--- src/rtl/elevator_pkg.sv ---
// Shared types and constants for the 3-floor elevator scheduler.
package elevator_pkg;

    localparam int unsigned NUM_FLOORS = 3;
    localparam int unsigned FLOOR_W    = 2;
    localparam int unsigned CNT_W      = 26;

    localparam logic [FLOOR_W-1:0] FLOOR_MIN = FLOOR_W'(0);
    localparam logic [FLOOR_W-1:0] FLOOR_MAX = FLOOR_W'(2);

    typedef enum logic [1:0] {
        IDLE   = 2'd0,
        MOVING = 2'd1,
        DOOR   = 2'd2,
        HALT   = 2'd3
    } state_t;

    // One-hot mask selecting a single floor.
    function automatic logic [NUM_FLOORS-1:0] floor_onehot(input logic [FLOOR_W-1:0] f);
        return NUM_FLOORS'(1) << f;
    endfunction

endpackage

--- src/rtl/call_latch.sv ---
// Pending-request register with set/clear masks and direction summaries.
module call_latch
    import elevator_pkg::*;
(
    input  logic                  clk,
    input  logic                  reset,
    input  logic [NUM_FLOORS-1:0] set_mask,
    input  logic [NUM_FLOORS-1:0] clr_mask,
    input  logic [FLOOR_W-1:0]    floor,
    output logic [NUM_FLOORS-1:0] pending,
    output logic                  any_above,
    output logic                  any_below
);

    // Clear wins over set so a served or suppressed floor never re-latches.
    always_ff @(posedge clk) begin
        if (reset) begin
            pending <= '0;
        end else begin
            pending <= (pending | set_mask) & ~clr_mask;
        end
    end

    // Summarise pending requests strictly above / below the current floor.
    always_comb begin
        any_above = 1'b0;
        any_below = 1'b0;
        for (int unsigned i = 0; i < NUM_FLOORS; i++) begin
            if (pending[i] && (FLOOR_W'(i) > floor)) begin
                any_above = 1'b1;
            end
            if (pending[i] && (FLOOR_W'(i) < floor)) begin
                any_below = 1'b1;
            end
        end
    end

endmodule

--- src/rtl/elevator_scheduler.sv ---
// Floor-request scheduler: SCAN direction choice, floor tracking and door timing.
module elevator_scheduler
    import elevator_pkg::*;
#(
    parameter int unsigned DOOR_TIME = 50
)
(
    input  logic                  clk,
    input  logic                  reset,
    input  logic [NUM_FLOORS-1:0] call,
    input  logic                  move_clk,
    input  logic                  sos_mode,
    input  logic                  weight_limit_exceeded,
    output logic [FLOOR_W-1:0]    floor,
    output logic                  dir_up,
    output logic                  moving,
    output logic                  door_open,
    output logic [NUM_FLOORS-1:0] req_led
);

    localparam logic [CNT_W-1:0] DOOR_LAST = CNT_W'(DOOR_TIME - 1);

    state_t                state;
    state_t                state_next;
    logic [FLOOR_W-1:0]    floor_next;
    logic                  dir_next;
    logic [CNT_W-1:0]      door_cnt;
    logic [CNT_W-1:0]      door_cnt_next;
    logic                  move_clk_q;
    logic                  arrive;
    logic [NUM_FLOORS-1:0] pending;
    logic [NUM_FLOORS-1:0] clr_mask;
    logic [NUM_FLOORS-1:0] cur_oh;
    logic [NUM_FLOORS-1:0] next_oh;
    logic [FLOOR_W-1:0]    next_floor;
    logic                  at_bound;
    logic                  any_above;
    logic                  any_below;
    logic                  here_call;
    logic                  eff_dir;

    call_latch u_call_latch (
        .clk       (clk),
        .reset     (reset),
        .set_mask  (call),
        .clr_mask  (clr_mask),
        .floor     (floor),
        .pending   (pending),
        .any_above (any_above),
        .any_below (any_below)
    );

    assign req_led    = pending;
    assign arrive     = move_clk & ~move_clk_q & (state == MOVING);
    assign cur_oh     = floor_onehot(floor);
    assign here_call  = |(call & cur_oh);
    assign at_bound   = dir_up ? (floor == FLOOR_MAX) : (floor == FLOOR_MIN);
    assign next_floor = dir_up ? (floor + FLOOR_W'(1)) : (floor - FLOOR_W'(1));
    assign next_oh    = floor_onehot(next_floor);

    // Direction as IDLE sees it: pinned at the end floors.
    always_comb begin
        eff_dir = dir_up;
        if (floor == FLOOR_MIN) begin
            eff_dir = 1'b1;
        end else if (floor == FLOOR_MAX) begin
            eff_dir = 1'b0;
        end
    end

    // Next-state, floor/direction, door counter and request-clear decode.
    always_comb begin
        state_next    = state;
        floor_next    = floor;
        dir_next      = dir_up;
        door_cnt_next = '0;
        clr_mask      = '0;

        // A call at the floor we stand at opens the door instead of latching.
        if (state == IDLE || state == DOOR) begin
            clr_mask = cur_oh;
        end

        if (sos_mode) begin
            state_next = HALT;
        end else begin
            case (state)
                IDLE: begin
                    dir_next = eff_dir;
                    if (here_call) begin
                        state_next = DOOR;
                    end else if (weight_limit_exceeded) begin
                        state_next = IDLE;
                    end else if (eff_dir ? any_above : any_below) begin
                        state_next = MOVING;
                    end else if (eff_dir ? any_below : any_above) begin
                        dir_next   = ~eff_dir;
                        state_next = MOVING;
                    end
                end
                MOVING: begin
                    if (arrive && !at_bound) begin
                        floor_next = next_floor;
                        if (|((pending | call) & next_oh)) begin
                            clr_mask   = next_oh;
                            state_next = DOOR;
                        end
                    end
                end
                DOOR: begin
                    if (here_call) begin
                        door_cnt_next = '0;
                    end else if (weight_limit_exceeded) begin
                        door_cnt_next = door_cnt;
                    end else if (door_cnt == DOOR_LAST) begin
                        state_next = IDLE;
                    end else begin
                        door_cnt_next = door_cnt + CNT_W'(1);
                    end
                end
                HALT: begin
                    state_next = IDLE;
                end
                default: begin
                    state_next = IDLE;
                end
            endcase
        end
    end

    // State register plus registered outputs derived from the next state.
    always_ff @(posedge clk) begin
        if (reset) begin
            state      <= IDLE;
            floor      <= FLOOR_MIN;
            dir_up     <= 1'b1;
            door_cnt   <= '0;
            move_clk_q <= 1'b0;
            moving     <= 1'b0;
            door_open  <= 1'b0;
        end else begin
            state      <= state_next;
            floor      <= floor_next;
            dir_up     <= dir_next;
            door_cnt   <= door_cnt_next;
            move_clk_q <= move_clk;
            moving     <= (state_next == MOVING);
            door_open  <= (state_next == DOOR);
        end
    end

endmodule

--- config.mk ---
export PLATFORM = asap7
export DESIGN_NAME = elevator_scheduler
export DESIGN_NICKNAME = d
export VERILOG_FILES = /design/src/rtl/elevator_pkg.sv /design/src/rtl/call_latch.sv /design/src/rtl/elevator_scheduler.sv
export SDC_FILE = /design/constraint.sdc
export NUM_CORES = 1
export LEC_CHECK = 0
export ABC_AREA = 1
export BUFFER_PORTS_ARGS = -buffer_cell BUFx2_ASAP7_75t_R
export CAP_MARGIN = 10
export CORE_ASPECT_RATIO = 0.9
export CORE_MARGIN = 1.2
export CORE_UTILIZATION = 61
export CORNER = BC
export CTS_CLUSTER_SIZE = 14
export DETAILED_ROUTE_END_ITERATION = 10
export PLACE_DENSITY = 0.82
export SETUP_SLACK_MARGIN = 15.0
export SLEW_MARGIN = 15
export SYNTH_ARGS = -nofsm -noshare
export SYNTH_HDL_FRONTEND = slang
export SYNTH_HIERARCHICAL = 1
export SYNTH_MINIMUM_KEEP_SIZE = 0
export SYNTH_SLANG_ARGS = --single-unit
export TNS_END_PERCENT = 10
--- constraint.sdc ---
# times in ps, capacitances in fF
create_clock -name clk -period 240 [get_ports clk]
set_clock_uncertainty 5 [all_clocks]
set_input_delay 48 -clock clk [delete_from_list [all_inputs] [get_ports clk]]
set_output_delay 48 -clock clk [all_outputs]
set_load 0.5 [all_outputs]
# ---- Word-level counts from Yosys, hierarchy flattened
# Cells that the tools add are included.
dict set report classes {
  addsub 3
  multipliers 0
  div_mod_pow 0
  n_lt_le_gt_ge 5
  n_eq_ne 7
  shift 2
  muxes 32
  bitwise_logic 11
  n_reduce_logical 15
}
# cell n
set ops {}
lappend ops {{adder 26 x 1 -> 26 bit (second input constant)} 1}
lappend ops {{== test 26 x 6 -> 1 bit (second input constant)} 1}
lappend ops {{2-to-1 mux 26 bit} 1}
lappend ops {{2-to-1 mux 2 bit} 11}
lappend ops {{2-to-1 mux 3 bit} 5}
lappend ops {{2-to-1 mux 1 bit} 14}
lappend ops {{AND 3 bit} 3}
lappend ops {{== test 2 bit (second input constant)} 4}
lappend ops {{case mux 2 bit (4 select lines)} 1}
lappend ops {{logical AND 1 bit} 6}
lappend ops {{OR reduction 3 bit} 2}
lappend ops {{OR reduction 6 bit} 1}
lappend ops {{<< shifter 1 x 2 -> 3 bit (first input constant)} 2}
lappend ops {{== test 2 x 1 -> 1 bit (second input constant)} 2}
lappend ops {{logical NOT 2 bit} 2}
lappend ops {{< comparator 1 x 2 -> 1 bit (first input constant)} 2}
lappend ops {{NOT 1 bit} 4}
lappend ops {{NOT 3 bit} 1}
lappend ops {{bitwise OR 3 bit} 1}
lappend ops {{AND reduction 3 bit} 1}
lappend ops {{adder 2 x 1 -> 2 bit (second input constant)} 1}
lappend ops {{AND 1 bit} 2}
lappend ops {{> comparator 1 x 2 -> 1 bit (first input constant)} 1}
lappend ops {{> comparator 2 bit (first input constant)} 1}
lappend ops {{other kinds (5)} 5}
dict set report totals {
  reg_bits 37
  latchBits 0
  ram_bits 0
  rom_bits 0
  inputBits 8
  output_inout_bits 8
  elab_cells 83
  mem_count 0
}

# ---- Depth between registers and ports, before layout
# Gate-level depths: netlist of the first run.
dict set report logic_depth {
  depth_word 13
  ltp_mapped 11
  ltp_nobuf 10
}

# ---- Hierarchy
# Netlist of the first run, hierarchy kept.
# module n_inst cells_each area_per_inst_um2 seq_area_each_um2
set modules_own_cells {}
lappend modules_own_cells {elevator_scheduler 1 292 34.992 9.914}
lappend modules_own_cells {call_latch 1 20 2.581 0.875}

# ---- Worst setup path before layout of the first run
# Ideal clock, no wire load.
dict set report synth_timing {
  path_kind {register to register}
  start {register floor[1]}
  end {register door_cnt[12]}
  setup_time_ps 15.2
  arrival_time_ps 183.7
  required_ps 219.8
  setup_slack_ps 36.1
  stages_incl_launch_ff 10
  path_buffers 1
  synth_period_minus_slack_ps 203.9
  cell_sequence {DFFHQNx1 INVx4 NOR2x2 NAND2x2 NAND2x2 NOR2x2 NAND2x2 INVx8 BUFx12f AND3x2}
}
dict set report synth_via {
  elab_chain_len 3
}
# element line
set synth_rtl {}
lappend synth_rtl {{start: declaration} elevator_scheduler.sv:14} ;# output logic [FLOOR_W-1:0] floor,
lappend synth_rtl {{start signal: assignment} elevator_scheduler.sv:143} ;# floor <= floor_next;
lappend synth_rtl {{<< shifter 1 x 2 -> 3 bit} elevator_pkg.sv:20} ;# return NUM_FLOORS'(1) << f;
lappend synth_rtl {{AND 3 bit} elevator_scheduler.sv:56} ;# assign here_call = |(call & cur_oh);
lappend synth_rtl {{OR reduction 6 bit (no line)} --}
lappend synth_rtl {{end signal: assignment} elevator_scheduler.sv:145} ;# door_cnt <= door_cnt_next;
lappend synth_rtl {{end: declaration} elevator_scheduler.sv:27} ;# logic [CNT_W-1:0] door_cnt;
# No other way between the ends.
# A chain may end at the register's enable or synchronous reset.

# ---- Final worst setup path of the first run
dict set report layout_timing {
  start {register floor[0]}
  end {output floor[0]}
}
# No word-level cell between the ends.

==> results of run 1 <==
-- layout make-up --
cell class,count,share of cell area (%)
Multi-Input combinational cell,221,57.3
Sequential cell,37,26.4
Inverter,46,5.72
Timing Repair Buffer,23,4.37
Tap cell,54,3.84
Clock buffer,7,2.24
Clock inverter,1,0.178
-- report_power, final --
part	internal, µW	switching, µW	leakage (µW)	total, µW
clock network	95.9	86.4	0.000810	182
logic	24.1	35.4	0.0189	59.5
registers	236	5.72	0.00612	241
-- sequential cells by signal (all words and copies together) (netlist names) --
signal,flops
u_call_latch/pending,3
moving,1
state,2
door_cnt,26
move_clk_q,1
dir_up,1
floor,2
door_open,1
-- final timing paths --
check	endpoint	slack [ps]	depth (start not counted)
max reg2reg	door_cnt[16]$_SDFFE_PP0N_	25	7
max	floor[0]	22	3
min	move_clk_q$_SDFF_PP0_	14	2
min reg2reg	door_cnt[19]$_SDFFE_PP0N_	39	1
-- kinds of logic after synthesis --
group / after synthesis / share of synthesized area [%]
AOI/OAI and AO/OA: 56 / 16.7
xor gates and xnor gates: 4 / 1.71
buffers and inverters: 54 / 8.77
DFF: 37 / 28.7
and+or+nand+nor: 161 / 44.1
-- through the flow --
step	util [%]	setup WS, ps	instances	hold WS, ps	power, µW
after floorplan	-	36.1	312	35.9	299
after global placement	66.8	26.8	381	37.9	310
after detailed placement	66.8	23.6	381	38.7	310
after CTS	68.5	21.7	389	13.8	484
after global routing	68.5	14.7	389	12.3	493
final	68.5	22.0	389	14.4	483
-- cell usage in the layout (no fill, tap or decap), drive strengths merged, types with 10 or more instances in the layout --
cell type  count
BUF           30
AOI21         15
AND3          17
NAND2         48
AND2          10
NOR2          59
DFFHQN        37
INV           47
OAI21         15
OA21          14
-- what timing repair did --
item	in CTS	in global routing
endpoints found under the setup margin	1	3
gates resized for setup	1	1
gates cloned	0	0
-- layer usage --
layer	track usage (%)	wire length [µm]	vias up
M7	0	0	-
M5	2.13	14	0
M2	17.9	254	1298
M6	0	0	0
M1	-	-	1036
M4	1.83	53	16
M3	13.4	270	113
==> metrics.txt, run 1 <==
WS Path Type=flop to output port; Max stage delay on crit path=64 ps; most frequent cell after synthesis=NOR2x1; ys flop type=DFFHQNx1; Die Width=10.7 µm; Clock Path Buffers=2; drt pass-1 iters=2; post-synth top area share=28.7%; CP Max Fanout=8; Placer Congestion=0.589; Worst path top cell family by delay=flip-flops; number of synthesized register bits=37; Mapped Cells=between 300 and 400; GRT Overall Usage=7.25%; fmax=roughly 4.6 GHz; row count=27; Hold-fix buffers, CTS=0; min cycle time layout=218 ps; Worst Hold Launch=move_clk; Setup Viol. Count Final=0; Hold Violations, Final=0; worst r2r src=door_cnt[11]$_SDFFE_PP0N_; status=finished, final reports clean; total wire length after detailed routing=593 µm; crit-path cells=INVx2, BUFx3, BUFx2; CTS tree=built; top area cells in the synthesized netlist=DFFHQNx1 (29%), NOR2x1 (12%), NAND2x1 (10%); Root Buffer=BUFx2; CP Capture Type=output port; clock slew at reported path FFs=approximately 29 ps; Slew @ Worst Pin=approximately 77 ps; library cells used by synthesis=33; register area=roughly 11 µm²; Ant. Diodes=0; Final HPWL DP=488 µm; largest net degree at the start of global routing=17; min-delay worst type=primary input to flop; Placed Area=40.0 µm²; Worst Path Buf+Inv=3; Die Span Y=around 10 µm; share of cells above drive strength 1=28.4%; Async S/R FF share, synth=0%; CTS sink cnt=37; CP Launch Type=flop; Initial Util=62.8%; mapped cell area=37.6 µm²; multi-input logic area=23.5 µm²; gr ovfl total=0; PortBufs=15; Core Box Area=approximately 60 µm²; die area=105 µm²; Slew Limit Fails=0; worst endpoint required time=187 ps; crit path from=floor[0]$_SDFFE_PP0P_; total negative slack=0 ps; Filler cells=318; H-tree depth=2; num ports=16; RSZ-0062 raised after global routing=yes; sequential area share after synthesis=between 20% and 30%; max-cap viol count=0; Layout area overhead=9.16%; Avg WL per Cell=1.52 µm; drt first-iter violations=38; Worst-Skew Late Latency=40 ps; TritonCTS buffer count=5; vias in the first global route=2,286; DRT antenna net count=0; dominant cell type by area after synthesis=DFFHQNx1; Arr. time, crit path=165 ps; Slew HR=approximately three quarters; Via-to-Cell Ratio=6.33; Max stage delay cell, worst path=DFFHQNx2; cell area after layout=41.0 µm²; first-pass GRT wire length=989 µm; DRC=0; crit share post-route=90.8%; pwr/cell area=between 10,000 and 15,000 nW/µm²; postcts setup bufs=0; Mean Syn Cell Area=0.120 µm²; Post-layout nets=342; P_leak=between 0.02 and 0.03 µW; Max VDD drop=4000 µV; post-synth net total=320; synth warn=33; total number of vias=2,463; most common library cells after synthesis=NOR2x1 (50), NAND2x1 (43), DFFHQNx1 (37), INVx1 (37)
(Power assumes the default switching activity.)
==> inputs of run 2 (changes only) <==
==> constraint.sdc (replaced) <==
# times in ps, capacitances in fF
create_clock -name clk -period 240 [get_ports clk]
set_clock_uncertainty 5 [all_clocks]
set_input_delay 12 -clock clk [delete_from_list [all_inputs] [get_ports clk]]
set_output_delay 12 -clock clk [all_outputs]
set_load 0.5 [all_outputs]
==> run 2 against run 1 <==
Compared with the run above:
- worst hold slack lost 10 ps
- setup slack improved by 2.2 ps
- wire length is 5.2% higher
- clock power down 7%
- total power down 1.8%
- critical endpoint is now door_cnt[1]$_SDFFE_PP0N_
- largest cell class unchanged
==> metrics.txt, run 2 (same netlist as run 1, synthesis figures left out) <==
vias in the first global route=around 2.4k; max-cap viol count=0; Worst Path Buf+Inv=1; commonest non-fill, non-tap cell in the layout=NOR2x1; Root Buffer=BUFx2; Final HPWL DP=491 µm; Worst-Skew Late Latency=39 ps; Ant. Diodes=0; CTS tree=built; Post-layout nets=354; share of cells above drive strength 1=a little under a third; Die Span Y=9.85 µm; DRC=0; Max stage delay cell, worst path=DFFHQNx1; Placer Congestion=0.598; Biggest register=door_cnt; Via-to-Cell Ratio=6.25; Placed Area=between 30 and 40 µm²; Clk network pwr share=35.7%; max reg flops=26; largest net degree at the start of global routing=17; H-tree depth=2; Max stage delay on crit path=69 ps; Top Registers=door_cnt x26, u_call_latch/pending x3; drt pass-1 iters=3; switching portion of total power=25.8%; Layout area overhead=11.2%; CP Launch Type=flop; Slew HR=76.6%; RSZ-0062 raised after global routing=no; PortBufs=15; total number of vias=2,507; Worst path top cell family by delay=simple AND/OR/NAND/NOR gates; total wire length after detailed routing=624 µm; num ports=16; Arr. time, crit path=about 240 ps; most frequent cells in the layout=NOR2x1 (50), NAND2x1 (43), INVx1 (37), DFFHQNx1 (37), BUFx2 (33); fmax=4.63 GHz; Fin Hold WS=between 4 and 5 ps; pwr/cell area=11,400 nW/µm²; Avg WL per Cell=1.56 µm; Core Box Area=59.8 µm²; CTS sink cnt=37; status=finished, final reports clean; register area=around 11 µm²; cell area after layout=41.8 µm²; GRT Overall Usage=7.71%; Hold-fix buffers, CTS=12; CP Max Fanout=16; crit-path cells=NOR2x2, NAND2x2, NAND2x2, NOR2x2, NAND2x2, INVx8, OAI21x1, NOR2x1; DRT antenna net count=0; multi-input logic area=23.5 µm²; postcts setup bufs=0; Max VDD drop=about 3600 µV; Comb power frac=a little over an eighth; Hold Violations, Final=0; post-CTS sizing=0; clock slew at reported path FFs=between 20 and 30 ps; Die Width=between 10 and 15 µm; total negative slack=0 ps; TritonCTS buffer count=5; P_leak=0.0263 µW; Sw Pwr=122 µW; crit share post-route=between 80% and 90%; Reg power frac=50.8%; Initial Util=62.8%; die area=about 110 µm²; Int Pwr=352 µW; Slew Limit Fails=0; drt first-iter violations=49; row count=27; worst endpoint required time=approximately 270 ps; gr ovfl total=0; Clock Path Buffers=2; Setup Viol. Count Final=0; most used cell, CP=NAND2x2; Filler cells=315; Slew @ Worst Pin=about 75 ps; first-pass GRT wire length=1060 µm; WS Path Type=flop to flop; min-delay worst type=primary input to flop; CP Capture Type=flop; min cycle time layout=216 ps
==> run 2: power groups by stage <==
stage / Clock [µW] / Sequential [µW] / Combinational, µW
finish: 169 / 241 / 64.1
global route: 177 / 242 / 67.2
CTS: 171 / 241 / 64.1
detailed placement: 0 / 250 / 59.4
global placement: 0 / 250 / 58.9
floorplan: 0 / 249 / 49.7
==> run 2: final timing paths <==
check / end / cells past startpoint / startpoint / slack, ps
max reg2reg: door_cnt[1]$_SDFFE_PP0N_ / 8 / floor[0]$_SDFFE_PP0P_ / 24
min: door_cnt[11]$_SDFFE_PP0N_ / 4 / weight_limit_exceeded / 4
max: door_cnt[1]$_SDFFE_PP0N_ / 8 / floor[0]$_SDFFE_PP0P_ / 24
min reg2reg: door_cnt[19]$_SDFFE_PP0N_ / 1 / door_cnt[19]$_SDFFE_PP0N_ / 39
==> run 2: cell type report <==
type | count | share of cell area, %
tap | 54 | 3.77
clock buffer | 8 | 2.16
sequential | 37 | 25.8
multi-input combinational | 221 | 56.2
inverter | 46 | 5.62
timing repair buffer | 35 | 6.39
==> run 2: layer usage <==
layer / wire (µm) / share of wire [%] / vias to the layer above / global-route usage, %
M1: - / - / 1060 / -
M2: 269 / 43 / 1334 / 19.7
M3: 291 / 47 / 99 / 14.2
M4: 49 / 7.9 / 14 / 1.91
M5: 13 / 2.1 / 0 / 1.78
M6: 0 / 0 / 0 / 0
M7: 0 / 0 / - / 0
==> run 2: stage by stage <==
| step | utilization [%] | instances | worst slack (ps) | total power [µW] |
|---|---|---|---|---|
| floorplan | - | 312 | 36.1 | 299 |
| global route | 69.8 | 401 | 16.6 | 486 |
| CTS | 69.8 | 401 | 25.1 | 477 |
| finish | 69.8 | 401 | 24.2 | 475 |
| global placement | 66.8 | 381 | 26.9 | 309 |
| detailed placement | 66.8 | 381 | 24.0 | 310 |
==> run 2: tightest hold or removal path, cell delays in order <==
cell and delay (ps):
BUFx2 12, BUFx3 20, AOI21x1 8, NOR2x1 7
==> inputs of run 3 (changes only) <==
Settings changed: CORE_ASPECT_RATIO 0.9 to 1.2.
==> run 3 against run 2 <==
Compared with the run above:
- die area is 0.10% higher
- count of clock-buffer cells in the layout did not move
- global-route usage decreased by 0.15 points
==> metrics.txt, run 3 (same netlist as run 1, synthesis figures left out) <==
Max VDD drop=between 2000 and 3000 µV; status=finished, final reports clean; P_leak=about 0.026 µW; crit share post-route=89.2%; largest net degree at the start of global routing=17; Clock Path Buffers=2; Top Registers=door_cnt x26, u_call_latch/pending x3; total wire length after detailed routing=between 600 and 700 µm; PortBufs=15; die area=105 µm²; max-cap viol count=0; Setup WS post-layout=between 20 and 30 ps; Initial Util=between 60% and 70%; total negative slack=0 ps; Layout area overhead=12.3%; fmax=4.67 GHz; Setup Viol. Count Final=0; multi-input logic area=23.5 µm²; total number of vias=2,494; most frequent cells in the layout=NOR2x1 (50), NAND2x1 (43), INVx1 (37); Via-to-Cell Ratio=6.07; drt first-iter violations=30; crit path from=door_cnt[11]$_SDFFE_PP0N_; routed wl M3=approximately 340 µm; row count=31; Final Non-Filler Cells=411; Int Pwr=between 300 and 400 µW; switching portion of total power=~26%; Clk network pwr share=35.6%; min cycle time layout=between 200 and 250 ps; Slew Limit Fails=0; Ant. Diodes=0; CP Launch Type=flop; max reg flops=26; Placer Congestion=~0.57; worst endpoint required time=273 ps; commonest non-fill, non-tap cell in the layout=NOR2x1; post-placement worst setup slack=22.6 ps; postcts setup bufs=0; DRC=0; DRT antenna net count=0; share of cells above drive strength 1=between 30% and 40%; vias in the first global route=2,458; min-delay worst type=primary input to flop; register area=roughly 11 µm²; pwr/cell area=11,200 nW/µm²; gr ovfl total=0; drt pass-1 iters=4; Final HPWL DP=around 500 µm; Worst Hold Launch=sos_mode; M2 Routed Length=230 µm; Root Buffer=BUFx2; WS Path Type=flop to flop; H-tree depth=2; Biggest register=door_cnt; CTS sink cnt=37; RSZ-0062 raised after global routing=no; Arr. time, crit path=248 ps; Slew @ Worst Pin=75.8 ps; CP Capture Type=flop; Avg WL per Cell=1.50 µm; Comb power frac=13.5%; first-pass GRT wire length=between 1000 and 1500 µm; M4 wire len=32 µm; Slew HR=76.3%; Filler cells=about 340; GRT Overall Usage=7.56%; Sw Pwr=roughly 120 µW; Core Box Area=59.2 µm²; Worst-Skew Late Latency=roughly 39 ps; CP Max Fanout=12; Hold Violations, Final=0; Reg power frac=50.9%; Die Width=9.56 µm; Placed Instances=390; Post-layout nets=356; worst r2r src=door_cnt[11]$_SDFFE_PP0N_; num ports=16; CTS tree=built; Die Span Y=11.0 µm; TritonCTS buffer count=5; clock slew at reported path FFs=26 ps
run 3: layer usage:
metal | GRT usage (%) | share of wire (%)
M2 | 15.1 | 37
M3 | 17.6 | 55
M4 | 1.54 | 5.2
M5 | 1.74 | 1.8
M6 | 0 | 0
M7 | 0 | 0
run 3: area by class of cell:
type	count	area share, %
flip-flops and latches	37	25.6
multi-input cells	221	55.7
clock buffers	8	2.14
inverters	46	5.57
well taps	62	4.29
repair buffers	37	6.71
run 3: worst max-delay path, stage by stage, from the launching register on:
cell and delay [ps]:
DFFHQNx1 58, NOR2x2 19, NAND2x1 19, INVx4 9, NAND2x1 10, NOR3x1 16
NAND2x1 38, OA21x2 29, NOR2x1 7
run 3: power by group through the flow:
| stage | logic, µW | registers [µW] | clock network, µW |
|---|---|---|---|
| CTS | 64.5 | 241 | 171 |
| global route | 67.4 | 242 | 177 |
| floorplan | 49.7 | 249 | 0 |
| detailed placement | 59.5 | 250 | 0 |
| finish | 64.2 | 241 | 169 |
| global placement | 59.0 | 250 | 0 |
run 3: metrics by stage:
step / total power [µW] / cell area [µm²] / hold WS [ps] / utilization (%)
2_1_floorplan: 299 / 37.6 / 9.15 / -
3_3_place_gp: 309 / 40.3 / 23.5 / 68.1
3_5_place_dp: 310 / 40.3 / 23.4 / 68.1
4_1_cts: 476 / 42.2 / 1.01 / 71.2
5_1_grt: 486 / 42.2 / 2.95 / 71.2
6_report: 474 / 42.2 / 2.16 / 71.2
run 3: path summary, 6_finish.rpt:
path | to | slack (ps) | cells after the start
setup / recovery | door_cnt[18]$_SDFFE_PP0N_ | 26 | 8
hold reg to reg | door_cnt[19]$_SDFFE_PP0N_ | 39 | 1
setup reg to reg | door_cnt[18]$_SDFFE_PP0N_ | 26 | 8
hold / removal | state[1]$_SDFF_PP0_ | 2 | 4
run 3: repair_timing:
item | in CTS | in global routing
gates resized for setup | 0 | 1
endpoints found under the setup margin | 0 | 2
hold endpoints to repair | 10 | 0
hold buffers | 13 | 0
